==> src/rtl/mm_compute_sequencer_if.sv <==
// Stream, register-file, MAC-control and output-controller signals of the
// 4x4 A*A^T compute sequencer, bundled for a single port connection.
interface mm_compute_sequencer_if #(
    parameter int DW = 8
);
    logic          in_valid;
    logic [DW-1:0] in_data;
    logic          in_ready;
    logic          wr_en;
    logic [3:0]    wr_addr;
    logic [DW-1:0] wr_data;
    logic [1:0]    sel_i;
    logic [1:0]    sel_j;
    logic [1:0]    sel_k;
    logic          acc_en;
    logic          acc_clr;
    logic          acc_store;
    logic [3:0]    store_sel;
    logic          out_busy;
    logic          cf_load;
    logic          busy;

    // Sequencer side
    modport master (
        input  in_valid, in_data, out_busy,
        output in_ready, wr_en, wr_addr, wr_data,
               sel_i, sel_j, sel_k, acc_en, acc_clr,
               acc_store, store_sel, cf_load, busy
    );

    // Environment side: input stream source, datapath and output controller
    modport slave (
        output in_valid, in_data, out_busy,
        input  in_ready, wr_en, wr_addr, wr_data,
               sel_i, sel_j, sel_k, acc_en, acc_clr,
               acc_store, store_sel, cf_load, busy
    );
endinterface

==> src/rtl/mm_compute_sequencer.sv <==
// Front-end controller for the 4x4 matrix multiplier: loads A (16 elements,
// row-major) into the register file, then issues the 40 MAC operand sets for
// the upper triangle of C = A*A^T, schedules the 10 result stores MAC_LAT
// cycles after each entry's last term, and pulses cf_load to start the
// output controller once it is free.
module mm_compute_sequencer #(
    parameter int DW      = 8,
    parameter int MAC_LAT = 2   // legal range 1..7
) (
    input  logic                  CLK,
    input  logic                  reset,
    mm_compute_sequencer_if.master bus
);
    typedef enum logic [2:0] {
        S_LOAD,
        S_COMP,
        S_DRAIN,
        S_WAIT_OUT,
        S_FIRE
    } state_t;

    state_t      state_q, state_d;
    logic [3:0]  load_cnt_q, load_cnt_d;
    logic [1:0]  k_cnt_q, k_cnt_d;
    logic [3:0]  entry_q, entry_d;
    logic [2:0]  drain_cnt_q, drain_cnt_d;
    logic [1:0]  sel_i_q, sel_i_d;
    logic [1:0]  sel_j_q, sel_j_d;
    logic [1:0]  sel_k_q, sel_k_d;
    logic        acc_en_q, acc_en_d;
    logic        acc_clr_q, acc_clr_d;
    logic        cf_load_q, cf_load_d;
    logic        busy_q, busy_d;
    // Store delay line: stage MAC_LAT-1 drives acc_store/store_sel
    logic        pipe_vld_q [MAC_LAT];
    logic        pipe_vld_d [MAC_LAT];
    logic [3:0]  pipe_sel_q [MAC_LAT];
    logic [3:0]  pipe_sel_d [MAC_LAT];

    logic          in_ready_w;
    logic          wr_en_w;
    logic [DW-1:0] in_data_w;

    // Upper-triangle visiting order: entry p -> {i, j}
    function automatic logic [3:0] entry_pair(input logic [3:0] e);
        case (e)
            4'd0:    entry_pair = {2'd0, 2'd0};
            4'd1:    entry_pair = {2'd0, 2'd1};
            4'd2:    entry_pair = {2'd0, 2'd2};
            4'd3:    entry_pair = {2'd0, 2'd3};
            4'd4:    entry_pair = {2'd1, 2'd1};
            4'd5:    entry_pair = {2'd1, 2'd2};
            4'd6:    entry_pair = {2'd1, 2'd3};
            4'd7:    entry_pair = {2'd2, 2'd2};
            4'd8:    entry_pair = {2'd2, 2'd3};
            default: entry_pair = {2'd3, 2'd3};
        endcase
    endfunction

    assign in_ready_w = (state_q == S_LOAD);
    assign wr_en_w    = bus.in_valid & in_ready_w;
    assign in_data_w  = bus.in_data;

    // Next-state, counter and registered-output logic
    always_comb begin
        state_d     = state_q;
        load_cnt_d  = load_cnt_q;
        k_cnt_d     = k_cnt_q;
        entry_d     = entry_q;
        drain_cnt_d = drain_cnt_q;
        sel_i_d     = '0;
        sel_j_d     = '0;
        sel_k_d     = '0;
        acc_en_d    = 1'b0;
        acc_clr_d   = 1'b0;
        cf_load_d   = 1'b0;

        // An entry's last term (k=3) enters the store delay line as it issues
        pipe_vld_d[0] = acc_en_q && (sel_k_q == 2'd3);
        pipe_sel_d[0] = pipe_vld_d[0] ? (entry_q + 4'd1) : '0;
        for (int unsigned s = 1; s < MAC_LAT; s++) begin
            pipe_vld_d[s] = pipe_vld_q[s-1];
            pipe_sel_d[s] = pipe_sel_q[s-1];
        end

        case (state_q)
            S_LOAD: begin
                if (wr_en_w) begin
                    load_cnt_d = load_cnt_q + 4'd1;
                    if (load_cnt_q == 4'd15) begin
                        state_d = S_COMP;
                        k_cnt_d = '0;
                        entry_d = '0;
                    end
                end
            end
            S_COMP: begin
                if (k_cnt_q == 2'd3 && entry_q == 4'd9) begin
                    // DRAIN spans the MAC_LAT-1 cycles before the last store;
                    // WAIT_OUT then coincides with that store.
                    if (MAC_LAT > 1) begin
                        state_d     = S_DRAIN;
                        drain_cnt_d = 3'(MAC_LAT - 2);
                    end else begin
                        state_d = S_WAIT_OUT;
                    end
                end else if (k_cnt_q == 2'd3) begin
                    k_cnt_d = '0;
                    entry_d = entry_q + 4'd1;
                end else begin
                    k_cnt_d = k_cnt_q + 2'd1;
                end
            end
            S_DRAIN: begin
                if (drain_cnt_q == '0) begin
                    state_d = S_WAIT_OUT;
                end else begin
                    drain_cnt_d = drain_cnt_q - 3'd1;
                end
            end
            S_WAIT_OUT: begin
                if (!bus.out_busy) begin
                    state_d   = S_FIRE;
                    cf_load_d = 1'b1;
                end
            end
            S_FIRE: begin
                state_d = S_LOAD;
            end
            default: begin
                state_d = S_LOAD;
            end
        endcase

        // Operand set for the cycle being entered
        if (state_d == S_COMP) begin
            {sel_i_d, sel_j_d} = entry_pair(entry_d);
            sel_k_d            = k_cnt_d;
            acc_en_d           = 1'b1;
            acc_clr_d          = (k_cnt_d == 2'd0);
        end

        busy_d = (state_d != S_LOAD);
    end

    // State, counters, registered outputs and store delay line
    always_ff @(posedge CLK or posedge reset) begin
        if (reset) begin
            state_q     <= S_LOAD;
            load_cnt_q  <= '0;
            k_cnt_q     <= '0;
            entry_q     <= '0;
            drain_cnt_q <= '0;
            sel_i_q     <= '0;
            sel_j_q     <= '0;
            sel_k_q     <= '0;
            acc_en_q    <= 1'b0;
            acc_clr_q   <= 1'b0;
            cf_load_q   <= 1'b0;
            busy_q      <= 1'b0;
            for (int unsigned s = 0; s < MAC_LAT; s++) begin
                pipe_vld_q[s] <= 1'b0;
                pipe_sel_q[s] <= '0;
            end
        end else begin
            state_q     <= state_d;
            load_cnt_q  <= load_cnt_d;
            k_cnt_q     <= k_cnt_d;
            entry_q     <= entry_d;
            drain_cnt_q <= drain_cnt_d;
            sel_i_q     <= sel_i_d;
            sel_j_q     <= sel_j_d;
            sel_k_q     <= sel_k_d;
            acc_en_q    <= acc_en_d;
            acc_clr_q   <= acc_clr_d;
            cf_load_q   <= cf_load_d;
            busy_q      <= busy_d;
            pipe_vld_q  <= pipe_vld_d;
            pipe_sel_q  <= pipe_sel_d;
        end
    end

    assign bus.in_ready  = in_ready_w;
    assign bus.wr_en     = wr_en_w;
    assign bus.wr_addr   = load_cnt_q;
    assign bus.wr_data   = in_data_w;
    assign bus.sel_i     = sel_i_q;
    assign bus.sel_j     = sel_j_q;
    assign bus.sel_k     = sel_k_q;
    assign bus.acc_en    = acc_en_q;
    assign bus.acc_clr   = acc_clr_q;
    assign bus.acc_store = pipe_vld_q[MAC_LAT-1];
    assign bus.store_sel = pipe_sel_q[MAC_LAT-1];
    assign bus.cf_load   = cf_load_q;
    assign bus.busy      = busy_q;
endmodule

==> src/flat_wrapper.sv <==
// flat-port wrapper written by rule: the top's interface ports become plain ports
module mm_compute_sequencer_flat 
#(
    parameter int DW      = 8,
    parameter int MAC_LAT = 2                      
)
  (CLK, reset, bus_in_valid, bus_in_data, bus_out_busy, bus_in_ready, bus_wr_en, bus_wr_addr, bus_wr_data, bus_sel_i, bus_sel_j, bus_sel_k, bus_acc_en, bus_acc_clr, bus_acc_store, bus_store_sel, bus_cf_load, bus_busy);
  mm_compute_sequencer_if #(.DW(DW)) bus_i ();
  input  logic CLK;
  input  logic reset;
  input wire logic [$bits(bus_i.in_valid)-1:0] bus_in_valid;
  input wire logic [$bits(bus_i.in_data)-1:0] bus_in_data;
  input wire logic [$bits(bus_i.out_busy)-1:0] bus_out_busy;
  output wire logic [$bits(bus_i.in_ready)-1:0] bus_in_ready;
  output wire logic [$bits(bus_i.wr_en)-1:0] bus_wr_en;
  output wire logic [$bits(bus_i.wr_addr)-1:0] bus_wr_addr;
  output wire logic [$bits(bus_i.wr_data)-1:0] bus_wr_data;
  output wire logic [$bits(bus_i.sel_i)-1:0] bus_sel_i;
  output wire logic [$bits(bus_i.sel_j)-1:0] bus_sel_j;
  output wire logic [$bits(bus_i.sel_k)-1:0] bus_sel_k;
  output wire logic [$bits(bus_i.acc_en)-1:0] bus_acc_en;
  output wire logic [$bits(bus_i.acc_clr)-1:0] bus_acc_clr;
  output wire logic [$bits(bus_i.acc_store)-1:0] bus_acc_store;
  output wire logic [$bits(bus_i.store_sel)-1:0] bus_store_sel;
  output wire logic [$bits(bus_i.cf_load)-1:0] bus_cf_load;
  output wire logic [$bits(bus_i.busy)-1:0] bus_busy;
  assign bus_i.in_valid = bus_in_valid;
  assign bus_i.in_data = bus_in_data;
  assign bus_i.out_busy = bus_out_busy;
  assign bus_in_ready = bus_i.in_ready;
  assign bus_wr_en = bus_i.wr_en;
  assign bus_wr_addr = bus_i.wr_addr;
  assign bus_wr_data = bus_i.wr_data;
  assign bus_sel_i = bus_i.sel_i;
  assign bus_sel_j = bus_i.sel_j;
  assign bus_sel_k = bus_i.sel_k;
  assign bus_acc_en = bus_i.acc_en;
  assign bus_acc_clr = bus_i.acc_clr;
  assign bus_acc_store = bus_i.acc_store;
  assign bus_store_sel = bus_i.store_sel;
  assign bus_cf_load = bus_i.cf_load;
  assign bus_busy = bus_i.busy;
  mm_compute_sequencer #(.DW(DW), .MAC_LAT(MAC_LAT)) u_core (.CLK(CLK), .reset(reset), .bus(bus_i));
endmodule
==> config.mk <==
export PLATFORM = asap7
export DESIGN_NAME = mm_compute_sequencer_flat
export DESIGN_NICKNAME = d
export VERILOG_FILES = /design/src/rtl/mm_compute_sequencer_if.sv /design/src/rtl/mm_compute_sequencer.sv /design/src/flat_wrapper.sv
export SDC_FILE = /design/constraint.sdc
export NUM_CORES = 1
export LEC_CHECK = 0
export BUFFER_PORTS_ARGS = -buffer_cell BUFx2_ASAP7_75t_R
export CAP_MARGIN = 10
export CORE_ASPECT_RATIO = 0.75
export CORE_MARGIN = 0.75
export CORE_UTILIZATION = 52
export CORNER = BC
export DETAILED_ROUTE_END_ITERATION = 8
export PLACE_DENSITY = 0.77
export SETUP_SLACK_MARGIN = 10.0
export SLEW_MARGIN = 15
export SYNTH_ARGS = -nofsm -noshare
export SYNTH_HDL_FRONTEND = slang
export SYNTH_SLANG_ARGS = --single-unit
==> constraint.sdc <==
# times in ps, capacitances in fF
create_clock -name CLK -period 735 [get_ports CLK]
set_clock_uncertainty 20 [all_clocks]
set_input_delay 110.25 -clock CLK [delete_from_list [all_inputs] [get_ports CLK]]
set_output_delay 110.25 -clock CLK [all_outputs]
set_load 1 [all_outputs]
==> results.toml, run 1 <==
[yosys]
synth-compound-area-share_pct = 13.65
postSynthAreaPerCell_um2 = 0.1461
ys_ff_latch = 35
netlist_instances = 171
synth_xor_area_share_pct = 3.851
yosys.area_share.adder_pct = 0
yosysWarnings = 1
async_flop_share_pct = 100.0
netlist-cell-type-count = 28
yosys.area_share.simple_pct = 16.04
synth_ff_type = "DFFASRHQNx1"
synth_comb_area_leader = "simple AND/OR/NAND/NOR gates"
synth_area_um2 = 24.99
ys_seq_area_share_pct = 53.09

[final_layout]
layout_common_cells = "INVx1 (36), DFFASRHQNx1 (35), TIEHIx1 (35)"
n_fill_cell = 250
final_util_pct = 60.01
drive_above_1_share_pct = 26.36
area_growth_pct = 14.00
nets = 231
n_antenna_cell = 0
layout_commonest_cell = "INVx1"

[clocking]
clkSlewWorstSetupHoldPaths_ps = 25
cts.sinks = 35
cts_htree_levels = 2
clock_path_buffers = 2
cts_setup_buffers = 0
post_cts_resize_count = 0
cts_buffers = 5
cts_tree = "built"
clk_latency_ps = 38
clockRootBuffer = "BUFx2"
hold_buffers = 0

[place]
gp_congestion = 0.5574
port-buffer-count = 24
dp_hpwl_um = 269.4

[power_and_ir_drop]
internal_power_uw = 165.9
pwr-share-comb_pct = 47.3
total_switching_power_uw = 106.5
power_uw = 272.5
ir_worst_vdd_v = 0.002603
power.density_nw_per_um2 = 9564
clkPwrFrac_pct = 13.3
leakagePower_nw = 12.11
p_seq_share_pct = 39.4
swShare_pct = 39.10

[detailed_routing]
drtPass1Iterations = 2
routed_wl_um = 353
vias = 1545
drc = 0
drt_iter0_markers = 48
via_per_inst = 5.852
postRouteAntennaNets = 0
wl_per_cell_um = 1.337

[grt]
grt_max_degree = 36
grt_pass1_vias = 1392
grt_util_all_layers_pct = 6.764
grt_overflow = 0
grt_pass1_wl_um = 612

[worst_hold_path]
whs_endpoint = "u_core.bus.store_sel[2]$_DFF_PP0_"
hold_depth = 1
hp-start = "u_core.pipe_sel_d[2]$_DFF_PP0_"
hold_path_class = "reg -> reg"

[timing]
maxSlewViolCount = 0
worst_slew_pin_slew_ps = 214.9
period_needed_ps = 316.3
setup_tns_ps = 0
max_freq_mhz = 3161
setup-violations-final = 0
rsz0062_at_grt = "false"
timing.slew.headroom_pct = 32.84
hold_viol_final = 0
finalCritPeriodShare_pct = 43.04

[setup_path]
crit_arrival_ps = 186
rr_worst_depth = 6
required_ps = 605
start_kind = "primary input"
path_max_fanout = 7
r2r-start = "u_core.state_q[0]$_DFF_PP0_"
end_kind = "output port"
rr_endpoint = "u_core.bus.sel_i[0]$_DFF_PP0_"
worstSetupPathType = "in -> out"
regToRegSetupSlack_ps = 460

[floorplan]
start_util_pct = 52.64
die_area_um2 = 71.31
die_w_um = 9.504
boundaryPins = 41
rows = 22
coreArea_um2 = 47.47
fp.dieH_um = 7.503

[job]
drv_cap = 0

[status]
status = "completed"
-- final cells by class --
type	instances	area [um2]	area share, %
sequential	35	13.27	46.57
multi-input combinational	80	8.384	29.43
timing repair buffer	24	1.750	6.141
inverter	38	1.691	5.937
tie	35	1.531	5.374
tap	44	1.283	4.504
clock buffer	6	0.4374	1.535
clock inverter	2	0.1458	0.5118
-- cells by family (layout without fill, tap and decap cells) --
kind of cell	count (synthesis)	count (layout)
buf+inv	55	70
simple gates	43	43
flops	35	35
compound gates	31	31
xor+xnor	6	6
other cells	1	35
-- worst max-delay path by stage --
stage,from,end,slack [ps],cells after the start
2_1_floorplan,bus_in_valid,u_core.bus.sel_i[0]$_DFF_PP0_,434,8
3_3_place_gp,bus_in_valid,u_core.bus.sel_i[0]$_DFF_PP0_,411,7
3_5_place_dp,bus_in_valid,u_core.bus.sel_i[0]$_DFF_PP0_,410,7
4_1_cts,bus_in_valid,bus_wr_en,419,3
5_1_grt,bus_in_valid,bus_wr_en,416,3
6_report,bus_in_valid,bus_wr_en,419,3
-- layer usage --
metal / routed length, um / track usage [%] / up-vias
M1: - / - / 596
M6: 0 / 0.09699 / 0
M7: 0 / 0 / -
M4: 29 / 2.639 / 37
M5: 18 / 3.241 / 2
M3: 173 / 12.33 / 66
M2: 132 / 15.26 / 844
-- stage by stage --
step / cell area, um2 / cells / setup slack [ps] / hold slack, ps
6_report: 28.49 / 264 / 418.7 / 8.695
5_1_grt: 28.49 / 264 / 416.2 / 12.15
4_1_cts: 28.49 / 264 / 418.6 / 9.817
3_5_place_dp: 27.91 / 256 / 409.8 / 11.34
3_3_place_gp: 27.91 / 256 / 411.0 / 10.97
2_1_floorplan: 26.48 / 205 / 434.1 / 10.83
-- Yosys cell counts (2+ instances only) --
master,n,area [um2]
AO221x1,3,0.4374
AO21x1,7,0.6124
AND3x1,8,0.6998
INVx1,36,1.575
XNOR2x2,5,0.8019
OR2x2,2,0.1750
OA21x2,8,0.8165
INVx2,2,0.1166
BUFx2,12,0.8748
AOI21x1,5,0.5832
AND2x2,4,0.3499
OA211x2,2,0.2333
DFFASRHQNx1,35,13.27
BUFx6f,5,0.7290
OAI21x1,2,0.2333
NOR2x1,11,0.9623
AO32x1,3,0.3499
OR3x1,10,0.8748
AND4x1,2,0.2041
-- critical path, stage by stage --
cell and delay (ps):
BUFx2 10, AND4x1 41, BUFx2 22
-- state kept, by name, indices dropped and copies added, names as in the netlist --
register              count
u_core.bus.store_sel      4
u_core.bus.wr_addr        4
u_core.entry_q            4
u_core.pipe_sel_d         4
u_core.drain_cnt_q        3
u_core.state_q            3
u_core.bus.sel_i          2
u_core.bus.sel_j          2
u_core.bus.sel_k          2
u_core.k_cnt_q            2
u_core.bus.acc_clr        1
u_core.bus.acc_en         1
u_core.bus.acc_store      1
u_core.bus.busy           1
u_core.pipe_vld_d         1
-- power groups by stage --
| stage | logic [mW] | registers (mW) | clock network, mW |
|---|---|---|---|
| floorplan | 0.122 | 0.102 | 0 |
| global placement | 0.128 | 0.109 | 0 |
| detailed placement | 0.129 | 0.110 | 0 |
| CTS | 0.129 | 0.108 | 0.0366 |
| global route | 0.136 | 0.109 | 0.0388 |
| finish | 0.129 | 0.107 | 0.0362 |
(Power assumes the default switching activity.)
==> inputs of run 2 (changes only) <==
--- a/config.mk
+++ b/config.mk
@@ -5,14 +5,15 @@
 export SDC_FILE = /design/constraint.sdc
 export NUM_CORES = 1
 export LEC_CHECK = 0
+export ABC_AREA = 1
 export BUFFER_PORTS_ARGS = -buffer_cell BUFx2_ASAP7_75t_R
 export CAP_MARGIN = 10
 export CORE_ASPECT_RATIO = 0.75
 export CORE_MARGIN = 0.75
-export CORE_UTILIZATION = 52
+export CORE_UTILIZATION = 50
 export CORNER = BC
 export DETAILED_ROUTE_END_ITERATION = 8
-export PLACE_DENSITY = 0.77
+export PLACE_DENSITY = 0.78
 export SETUP_SLACK_MARGIN = 10.0
 export SLEW_MARGIN = 15
 export SYNTH_ARGS = -nofsm -noshare
==> constraint.sdc (replaced) <==
# times in ps, capacitances in fF
create_clock -name CLK -period 290 [get_ports CLK]
set_clock_uncertainty 20 [all_clocks]
set_input_delay 43.5 -clock CLK [delete_from_list [all_inputs] [get_ports CLK]]
set_output_delay 43.5 -clock CLK [all_outputs]
set_load 1 [all_outputs]
==> run 2 against run 1 <==
Against the previous run: sequential share of layout area decreased by 2.9 points; power rose to 2.8 times the previous value; critical endpoint is now u_core.bus.sel_i[0]$_DFF_PP0_; via count decreased by 2.4%; clock power rose to 3.2 times the previous value.
==> results.toml, run 2 <==
[status]
status = "completed"

[floorplan]
die_w_um = 9.772
start_util_pct = 52.29
fp.dieH_um = 7.704
coreArea_um2 = 49.08
boundaryPins = 41
die_area_um2 = 75.28
rows = 22

[timing]
worst_slew_pin_slew_ps = 95.96
maxSlewViolCount = 0
timing.slew.headroom_pct = 70.01
period_needed_ps = 225.0
hold_viol_final = 0
setup-violations-final = 0
setup_tns_ps = 0
rsz0062_at_grt = "false"
finalCritPeriodShare_pct = 77.58
max_freq_mhz = 4445

[clocking]
cts_buffers = 5
cts.sinks = 35
clk_latency_ps = 39
clkSlewWorstSetupHoldPaths_ps = 26
cts_tree = "built"
cts_htree_levels = 2
clockRootBuffer = "BUFx2"
clock_path_buffers = 2

[detailed_routing]
drtPass1Iterations = 4
drc = 0
via_per_inst = 5.348
postRouteAntennaNets = 0
routed_wl_um = 383
wl_m2_um = 153
wl_per_cell_um = 1.358
drt_iter0_markers = 20
wl_m4_um = 38
m3_length_um = 175
vias = 1508

[grt]
grt_overflow = 0
grt_pass1_wl_um = 665
grt_pass1_vias = 1508
grt_util_all_layers_pct = 7.059
grt_max_degree = 22

[setup_path]
end_kind = "flip-flop"
rr_endpoint = "u_core.bus.sel_i[0]$_DFF_PP0_"
required_ps = 295
crit_arrival_ps = 230
worstSetupPathType = "reg -> reg"
rr_worst_depth = 8
path_max_fanout = 9
start_kind = "flip-flop"
r2r-start = "u_core.state_q[1]$_DFF_PP0_"
regToRegSetupSlack_ps = 65

[yosys]
async_flop_share_pct = 100.0
yosysWarnings = 1
ys_ff_latch = 35
synthTopCellsByCount = "INVx1 (43), DFFASRHQNx1 (35), AND2x2 (14), NOR2x1 (14), NAND2x1 (13)"
synth_top_area_cell = "DFFASRHQNx1"
postSynthAreaPerCell_um2 = 0.1426
synth_area_um2 = 25.66
netlist-cell-type-count = 26
post-synth-top-count-cell = "INVx1"
netlist_instances = 180
synth_area_leaders = "DFFASRHQNx1 (52%), INVx1 (7.3%), AND2x2 (4.8%)"
ys_seq_area_share_pct = 51.70
synth_ff_type = "DFFASRHQNx1"
yosys.area.top_type_share_pct = 51.70

[job]
drv_cap = 0

[place]
port-buffer-count = 24
dp_hpwl_um = 308.2
gp_congestion = 0.5579

[final_layout]
multi_input_area_um2 = 9.550
layout_common_cells = "INVx1 (43), DFFASRHQNx1 (35), TIEHIx1 (35)"
nets = 249
n_fill_cell = 285
final_util_pct = 61.85
seqCellArea_um2 = 13.27
area_growth_pct = 18.29
layout_commonest_cell = "INVx1"
n_antenna_cell = 0
drive_above_1_share_pct = 27.31

[power_and_ir_drop]
power_uw = 750.0
power.density_nw_per_um2 = 24710
ir_worst_vdd_v = 0.006714
leakagePower_nw = 13.66

[worst_hold_path]
hold_path_class = "in -> async"
==> run 2: changes by cell type in the layout (fill, tap and decap cells not counted), moves of 4 or more <==
cell     change
AND2x2      +10
AO21x1       -5
AOI21x1      +5
INVx1        +7
NAND2x1     +12
OA21x2       -5
OAI21x1      +7
OR3x1        -9
XNOR2x2      -4
XOR2x2       +4
==> run 2: worst max-delay path by stage <==
stage | startpoint | endpoint | slack (ps)
after floorplan | u_core.state_q[1]$_DFF_PP0_ | u_core.bus.sel_j[0]$_DFF_PP0_ | 81
after global placement | u_core.state_q[1]$_DFF_PP0_ | u_core.bus.sel_j[0]$_DFF_PP0_ | 71
after detailed placement | u_core.state_q[1]$_DFF_PP0_ | u_core.bus.sel_j[0]$_DFF_PP0_ | 69
after CTS | u_core.state_q[1]$_DFF_PP0_ | bus_wr_en | 66
after global routing | u_core.state_q[1]$_DFF_PP0_ | bus_wr_en | 58
final | u_core.state_q[1]$_DFF_PP0_ | u_core.bus.sel_i[0]$_DFF_PP0_ | 65
==> run 2: cells by family (layout without fill, tap and decap cells) <==
group                     Yosys count  count (layout)  synth area share (%)
buffers and inverters              56              80                 10.91
and+or+nand+nor                    54              54                 20.45
DFF                                35              35                 51.70
AOI/OAI and AO/OA                  27              27                 12.33
xor gates and xnor gates            7               7                 4.432
other                               1              35                0.1705
==> run 2: final cells by class <==
type                       instances  share of cell area (%)
sequential                        35                   43.71
multi-input combinational         88                   31.46
inverter                          46                   6.772
timing repair buffer              26                   6.292
tie                               35                   5.043
tap                               44                   4.227
clock buffer                       7                   2.209
clock inverter                     1                  0.2882
==> run 2: worst max-delay path: stages (launching register included) <==
cell and delay [ps]:
DFFASRHQNx1 56, NAND2x2 24, NOR2x2 23, AND2x4 23, AOI21x1 12, OAI21x1 19, INVx1 13, OAI21x1 9
AOI21x1 10
==> run 2: report_power, final <==
part	total, mW	internal, mW	switching [mW]	leakage, nW
Combinational	0.371	0.158	0.213	9.37
Clock	0.116	0.0530	0.0626	0.554
Sequential	0.264	0.215	0.0482	3.73
==> run 2: metal layers <==
metal  GRT usage [%]  vias to the layer above
M2             16.27                      810
M1                 -                      599
M4             2.918                       31
M3             12.49                       64
M7                 0                        -
M5             3.151                        4
M6            0.1730                        0
==> run 2: timing repair <==
item                                   4_1_cts  5_1_grt
gates resized for setup                      0        0
hold buffers                                 1        0
endpoints found under the hold margin        1        0
setup buffers                                0        0
==> run 2: per-stage QoR <==
step           area (um2)  hold slack (ps)  instances  setup WS, ps
2_1_floorplan       27.15            10.83        214         80.76
3_3_place_gp        29.52            10.95        273         70.99
3_5_place_dp        29.52            11.22        273         68.81
4_1_cts             30.36            2.355        282         66.24
5_1_grt             30.36            2.124        282         58.19
6_report            30.36           0.3734        282         65.02
==> inputs of run 3 (changes only) <==
--- a/config.mk
+++ b/config.mk
@@ -5,15 +5,15 @@
 export SDC_FILE = /design/constraint.sdc
 export NUM_CORES = 1
 export LEC_CHECK = 0
-export ABC_AREA = 1
+export ABC_AREA = 0
 export BUFFER_PORTS_ARGS = -buffer_cell BUFx2_ASAP7_75t_R
 export CAP_MARGIN = 10
 export CORE_ASPECT_RATIO = 0.75
 export CORE_MARGIN = 0.75
-export CORE_UTILIZATION = 50
+export CORE_UTILIZATION = 49
 export CORNER = BC
 export DETAILED_ROUTE_END_ITERATION = 8
-export PLACE_DENSITY = 0.78
+export PLACE_DENSITY = 0.77
 export SETUP_SLACK_MARGIN = 10.0
 export SLEW_MARGIN = 15
 export SYNTH_ARGS = -nofsm -noshare
==> constraint.sdc (replaced) <==
# times in ps, capacitances in fF
create_clock -name CLK -period 180 [get_ports CLK]
set_clock_uncertainty 20 [all_clocks]
set_input_delay 27 -clock CLK [delete_from_list [all_inputs] [get_ports CLK]]
set_output_delay 27 -clock CLK [all_outputs]
set_load 1 [all_outputs]
==> run 3 against run 2 <==
Against the previous run: the run now ends with negative setup slack unresolved; clock power up 58%; clock-buffer cell count up 1; via count up 24%; die area down 0.51%; core utilization up 9.3 points; sequential power up 53%; critical path type unchanged.
==> results.toml, run 3 (same netlist as run 1, synthesis figures left out) <==
[place]
port-buffer-count = 24
gp_congestion = 0.5249
dp_hpwl_um = 345.2

[detailed_routing]
drt_iter0_markers = 27
via_per_inst = 5.835
wl_per_cell_um = 1.464
routed_wl_um = 470
postRouteAntennaNets = 0
wl_m4_um = 45
m3_length_um = 242
drc = 0
wl_m2_um = 170
vias = 1873
drtPass1Iterations = 3

[timing]
rsz0062_at_grt = "true"
worst_slack_ps = -43.21
finalCritPeriodShare_pct = 124.0
hold_viol_final = 0
period_needed_ps = 223.2
max_freq_mhz = 4480
maxSlewViolCount = 0
setup_tns_ps = -393.3
timing.slew.headroom_pct = 74.98
setup-violations-final = 19
worst_slew_pin_slew_ps = 80.08
hold_slack_ps = 3.141

[setup_path]
start_kind = "flip-flop"
end_kind = "flip-flop"
cp_top_family = "simple AND/OR/NAND/NOR gates"
crit_arrival_ps = 237
critPathSlowestCell = "DFFASRHQNx1"
path_max_fanout = 4
required_ps = 194
crit_top_cell = "OR3x1"
crit_buf_inv = 1
path_cells = "AND4x1 > AND4x2 > OR3x1 > AND3x4 > INVx4 > OR3x1 > OA211x2"
worstSetupPathType = "reg -> reg"
max_stage_delay_ps = 50

[floorplan]
die_area_um2 = 74.90
rows = 22
coreArea_um2 = 48.76
die_w_um = 9.746
fp.dieH_um = 7.685
start_util_pct = 51.26
boundaryPins = 41

[clocking]
clkSlewWorstSetupHoldPaths_ps = 24
cts_htree_levels = 2
clockRootBuffer = "BUFx2"
cts.sinks = 35
clk_latency_ps = 37
cts_buffers = 5
cts_tree = "built"
clock_path_buffers = 2

[status]
status = "finished with violations"
violations = "negative setup slack"

[final_layout]
nets = 288
layout_commonest_cell = "BUFx3"
n_fill_cell = 242
multi_input_area_um2 = 8.879
layout_common_cells = "BUFx3 (52), DFFASRHQNx1 (35), TIEHIx1 (35)"
drive_above_1_share_pct = 44.77
area_growth_pct = 38.92
final_util_pct = 71.20
seqCellArea_um2 = 13.27
n_antenna_cell = 0

[grt]
grt_overflow = 0
grt_max_degree = 36
grt_pass1_vias = 1717
grt_util_all_layers_pct = 8.046
grt_pass1_wl_um = 768

[power_and_ir_drop]
leakagePower_nw = 18.63
ir_worst_vdd_v = 0.01276
power.density_nw_per_um2 = 42520
power_mw = 1.476

[job]
drv_cap = 0

[worst_hold_path]
hold_path_class = "in -> async"
==> run 3: per-stage QoR <==
step | worst slack [ps] | cell area [um2] | instances
3_3_place_gp | -41.81 | 31.57 | 297
4_1_cts | -45.60 | 34.03 | 315
5_1_grt | -46.14 | 34.72 | 321
6_report | -43.21 | 34.72 | 321
2_1_floorplan | -64.66 | 26.52 | 205
3_5_place_dp | -45.55 | 31.57 | 297
==> run 3: routing by layer <==
layer | track usage, % | share of wire, %
M2 | 17.49 | 36
M3 | 16.59 | 51
M4 | 2.889 | 9.6
M5 | 2.056 | 2.6
M6 | 0.2595 | 0
M7 | 0 | 0
==> run 3: worst register-to-register path, delay by kind of cell (launching register included) <==
kind	cells	stage delay (ps)
compound gates	1	25
buf+inv	1	7
flops	1	50
simple gates	5	118
==> run 3: final timing paths <==
| kind | start | end | slack [ps] | cells after the start |
|---|---|---|---|---|
| worst max register to register | u_core.state_q[1]$_DFF_PP0_ | u_core.bus.sel_i[0]$_DFF_PP0_ | -43 | 7 |
| min in group CLK | u_core.pipe_sel_d[2]$_DFF_PP0_ | u_core.bus.store_sel[2]$_DFF_PP0_ | 9 | 1 |
| worst min register to register | u_core.pipe_sel_d[2]$_DFF_PP0_ | u_core.bus.store_sel[2]$_DFF_PP0_ | 9 | 1 |
| worst min-delay path | reset | u_core.bus.store_sel[0]$_DFF_PP0_ | 3 | 4 |
| worst max-delay path | u_core.state_q[1]$_DFF_PP0_ | u_core.bus.sel_i[0]$_DFF_PP0_ | -43 | 7 |
| max in group asynchronous | reset | u_core.entry_q[2]$_DFF_PP0_ | 113 | 4 |
==> run 3: final cells by class <==
type | count | share of cell area (%)
Inverter | 38 | 5.082
Clock buffer | 8 | 2.142
Timing Repair Buffer | 81 | 20.87
Tie cell | 35 | 4.410
Sequential cell | 35 | 38.22
Tap cell | 44 | 3.696
Multi-Input combinational cell | 80 | 25.58
==> run 3: what timing repair did <==
item	4_1_cts	5_1_grt
hold buffers	3	0
hold endpoints to repair	37	0
gates resized for setup	22	6
setup endpoints to repair	25	28
pin swaps	22	5
setup buffers	11	6
==> run 3: power breakdown <==
group | leakage, nW | total [mW] | switching [mW] | internal [mW]
Combinational | 14.3 | 0.888 | 0.380 | 0.507
Sequential | 3.77 | 0.405 | 0.0467 | 0.358
Clock | 0.533 | 0.183 | 0.0943 | 0.0889
